===== config.mk =====
export PLATFORM = asap7
export DESIGN_NAME = cc_branch_eval
export DESIGN_NICKNAME = d
export VERILOG_FILES = /design/src/rtl/cc_branch_eval.sv
export SDC_FILE = /design/constraint.sdc
export NUM_CORES = 1
export LEC_CHECK = 0
export BUFFER_PORTS_ARGS = -buffer_cell BUFx4_ASAP7_75t_R
export CELL_PAD_IN_SITES_DETAIL_PLACEMENT = 0
export CELL_PAD_IN_SITES_GLOBAL_PLACEMENT = 1
export CORE_AREA = 1 1 5.1 5.3
export CORNER = BC
export DETAILED_ROUTE_END_ITERATION = 10
export DIE_AREA = 0 0 6.1 6.3
export GPL_TIMING_DRIVEN = 0
export PLACE_DENSITY_LB_ADDON = 0.05
export SLEW_MARGIN = 25
export SYNTH_ARGS = -nofsm -noshare
export SYNTH_HDL_FRONTEND = slang
export SYNTH_SLANG_ARGS = --single-unit

===== constraint.sdc =====
# times in ps, capacitances in fF
create_clock -name clk -period 270 [get_ports clk]
set_clock_uncertainty 20 [all_clocks]
set_input_delay 54 -clock clk [delete_from_list [all_inputs] [get_ports clk]]
set_output_delay 54 -clock clk [all_outputs]
set_load 0.5 [all_outputs]

===== src/rtl/cc_branch_eval.sv =====
// LC-3b commit-stage condition codes: N/Z/P generation, CC register and branch resolution.
// Optional MISPREDICT_EN adds br_valid/predict_in ports and the mispredict flag.
module cc_branch_eval #(
  parameter int unsigned data_width = 16
) (
  input  logic                  clk,
  input  logic                  clr,
  input  logic                  ld_cc,
  input  logic [data_width-1:0] value_in,
  input  logic [2:0]            dest_in,
  output logic [2:0]            gencc_out,
  output logic [2:0]            cc_out,
  output logic                  branch_enable
`ifdef MISPREDICT_EN
  ,
  input  logic                  br_valid,
  input  logic                  predict_in,
  output logic                  mispredict
`endif
);

  localparam logic [2:0] CcN = 3'b100;
  localparam logic [2:0] CcZ = 3'b010;
  localparam logic [2:0] CcP = 3'b001;

  logic [2:0] gencc;
  logic [2:0] cc_d;
  logic [2:0] cc_q;

  // Signed view of the result: sign bit first, then zero test; one-hot by construction.
  always_comb begin
    gencc = CcP;
    if (value_in[data_width-1]) begin
      gencc = CcN;
    end else if (value_in == '0) begin
      gencc = CcZ;
    end
  end

  always_comb begin
    cc_d = cc_q;
    if (ld_cc) begin
      cc_d = gencc;
    end
  end

  always_ff @(posedge clk) begin
    if (clr) begin
      cc_q <= CcZ;
    end else begin
      cc_q <= cc_d;
    end
  end

  assign gencc_out = gencc;
  assign cc_out    = cc_q;

  // Branches resolve against the committed CC only, so a same-cycle load is not visible yet.
  assign branch_enable = |(cc_q & dest_in);

`ifdef MISPREDICT_EN
  assign mispredict = br_valid & (branch_enable != predict_in);
`endif

endmodule


# After elaboration in Yosys (flattened, before gate mapping)
# Index checks and enable logic that the tools add are counted.
# word_totals
register_bits,3
latchBits,0
ramBits,0
romBits,0
in_bits,22
output_inout_bits,7
memories,0
# classes
n_addsub,0
multipliers,0
n_div,0
n_lt_le_gt_ge,0
eq_ne,0
shifts,0
muxes,2
bitwise,1
reduce_logical,2
# op_table
operator,count
zero test 16 bit,1
AND 3 bit,1
two-way mux 3 bit,1
OR reduction 3 bit,1
two-way mux 2 bit,1

# Depth between registers and ports, before layout
# logic_depth
depth_word,3
depth_mapped,4
mapped_depth_nobuf,4

# Least setup slack after synthesis
# Ideal clock, no wire load.
# synth_path
path_type,input port to output port
from,input port value_in[9]
to,output port gencc_out[0]
arrival_ps,136.5
setup_slack_ps,59.5
path_stages,4
n_path_buf,0
path_cell_list,OR4x1 > OR5x1 > NOR2x2 > NOR2x1
# synth_via
elab_chain_cells,3
# synth_rtl
element,line_no,rtl
"start, declared",9,"input logic [data_width-1:0] value_in,"
zero test 16 bit,35,end else if (value_in == '0) begin
two-way mux 2 bit,35,
two-way mux 3 bit,33,if (value_in[data_width-1]) begin
"end, declared",11,"output logic [2:0] gencc_out,"
# Every way passes these cells.

# Final worst setup path
# Same ends and word-level chain as after synthesis.

==> flow_summary.json <==
{
  "fin_area_sq_um": 6.721,
  "ys_seq_area_frac": 0.3243,
  "p_leak_uw": 0.003808,
  "route.m3.wl_um": 35,
  "final-setup-viol-count": 0,
  "cp-end-kind": "output port",
  "multi_input_area_sq_um": 1.531,
  "synth_cell_types": 14,
  "hold_violations": 0,
  "peakVddDrop_uv": 2783,
  "syn_area_per_cell_sq_um": 0.1173,
  "avgViaCountPerCell": 4.412,
  "cp_data_arrival_time_ps": 175,
  "vias": 375,
  "routed_wl_um": 91,
  "dp_hpwl_um": 88.70,
  "critPathKind": "input pin to output port",
  "io_buffers": 28,
  "grt_pass1_wl_um": 155,
  "cts-hold-fix-buffers": 0,
  "final_cell_mix": "28 x BUFx4, 5 x INVx1, 5 x BUFx2, 3 x DFFHQNx1",
  "cp_max_fo": 4,
  "post-route-drc-count": 0,
  "die_w_um": 6.100,
  "slew_headroom": 0.9333,
  "cts_resized": 0,
  "crit_required_ps": 196,
  "tritoncts": "done",
  "syn-cell-area_sq_um": 2.697,
  "ios": 29,
  "status": "finished clean",
  "layout_worst_path_cycle_share": 0.9204,
  "largest_reg_flops": 3,
  "m2Wirelength_um": 20,
  "ys_warn_count": 1,
  "layout_commonest_cell": "BUFx4",
  "dieArea_sq_um": 38.43,
  "hold_class": "register to register",
  "grt_max_degree": 6,
  "n_fill_cell": 92,
  "clk_pin_slew_worst_paths_ps": 7,
  "place_area_sq_um": 6.430,
  "drt_pass1_iterations": 1,
  "min_period_ps": 248.5,
  "cts_buffer_depth": 2,
  "htree_num_levels": 1,
  "nets": 78,
  "seqCellArea_sq_um": 0.8748,
  "area_growth_pct": 149.2,
  "numCtsBuffers": 3,
  "start_kind": "input pin",
  "clk_latency_ps": 25,
  "wl_per_cell_um": 1.071,
  "max_freq_mhz": 4024,
  "rsz0062_at_grt": "false",
  "maxCapViolCount": 0,
  "clockRootBuffer": "BUFx2",
  "n_antenna_cell": 0,
  "rows": 15,
  "drv_slew": 0,
  "core-area_sq_um": 16.40,
  "cts_sinks": 3,
  "die_y_um": 6.300,
  "grt_pass1_vias": 452,
  "gp_routability_congestion": 0.5254,
  "synth_nets": 45,
  "cts_setup_buffers": 0,
  "ys_seq_elements": 3,
  "power_density_nw_per_um2": 10060,
  "tns_ps": 0,
  "gr-total-overflow": 0,
  "dr.first_iter.drc_count": 0,
  "initial_utilization": 0.1644,
  "tightest_slew_ps": 21.33,
  "antenna_left": 0,
  "drive_gt1_frac": 0.6727,
  "wl_m4_um": 17,
  "synthCells": 23,
  "grtUsageTotal": 0.03326
}
[metrics by stage]
stage	instances	hold slack (ps)	util	setup WS, ps	total power, uW
5_1_grt	85	27.23	0.4098	17.89	69.89
3_5_place_dp	81	24.97	0.3920	20.67	39.85
2_1_floorplan	23	22.86	-	59.49	23.79
6_report	85	25.36	0.4098	21.48	67.60
3_3_place_gp	81	24.57	0.3920	21.36	39.58
4_1_cts	85	25.27	0.4098	20.64	68.04
[final cells by class]
class | instances | share of cell area
Tap cell | 30 | 0.1302
Buffer | 1 | 0.01085
Sequential cell | 3 | 0.1302
Timing Repair Buffer | 28 | 0.4252
Multi-Input combinational cell | 14 | 0.2278
Clock buffer | 4 | 0.04338
Inverter | 5 | 0.03254
[power breakdown]
part           internal (uW)  switching, uW
combinational           15.8           5.01
clock                   19.3           8.94
sequential              18.0          0.569
total                   53.1           14.5
[logic make-up (layout without fill, tap and decap cells)]
kind of cell    count (synthesis)  after routing  share of synthesized area
compound gates                  5              5                     0.2216
buf+inv                         6             38                     0.1081
flops                           3              3                     0.3243
simple gates                    9              9                     0.3459
[critical path, stage by stage]
cell and delay (ps):
BUFx4 16, OR4x1 25, OR5x1 39, NOR2x2 14, NOR2x1 8, BUFx4 18
[metal layers]
layer	GRT usage	vias up	part of all wire
M7	0	-	0
M5	0.03808	0	0.20
M1	-	148	-
M3	0.05045	40	0.38
M4	0.04243	23	0.19
M6	0	0	0
M2	0.03980	164	0.22
[worst paths after layout]
| check | from | to | slack [ps] | depth (start not counted) |
|---|---|---|---|---|
| worst max register to register | cc_out[1]$_SDFFE_PP1P_ | cc_out[1]$_SDFFE_PP1P_ | 168 | 3 |
| worst min-delay path | cc_out[0]$_SDFFE_PP0P_ | cc_out[0]$_SDFFE_PP0P_ | 25 | 2 |
| worst max-delay path | value_in[9] | gencc_out[0] | 21 | 6 |
| worst min register to register | cc_out[0]$_SDFFE_PP0P_ | cc_out[0]$_SDFFE_PP0P_ | 25 | 2 |
[cells in the mapped netlist]
cell type | number | area, sq um
AO21x2 | 1 | 0.1021
NOR2x1 | 1 | 0.08748
OAI21x1 | 1 | 0.1166
OR4x1 | 2 | 0.2041
NAND2x1 | 1 | 0.08748
OA211x2 | 1 | 0.1166
BUFx2 | 1 | 0.07290
AO21x1 | 1 | 0.08748
OR5x1 | 2 | 0.2333
INVx1 | 5 | 0.2187
OR3x1 | 2 | 0.1750
NOR2x2 | 1 | 0.1458
DFFHQNx1 | 3 | 0.8748
AO222x2 | 1 | 0.1750
Power figures use the tool's default switching activity.
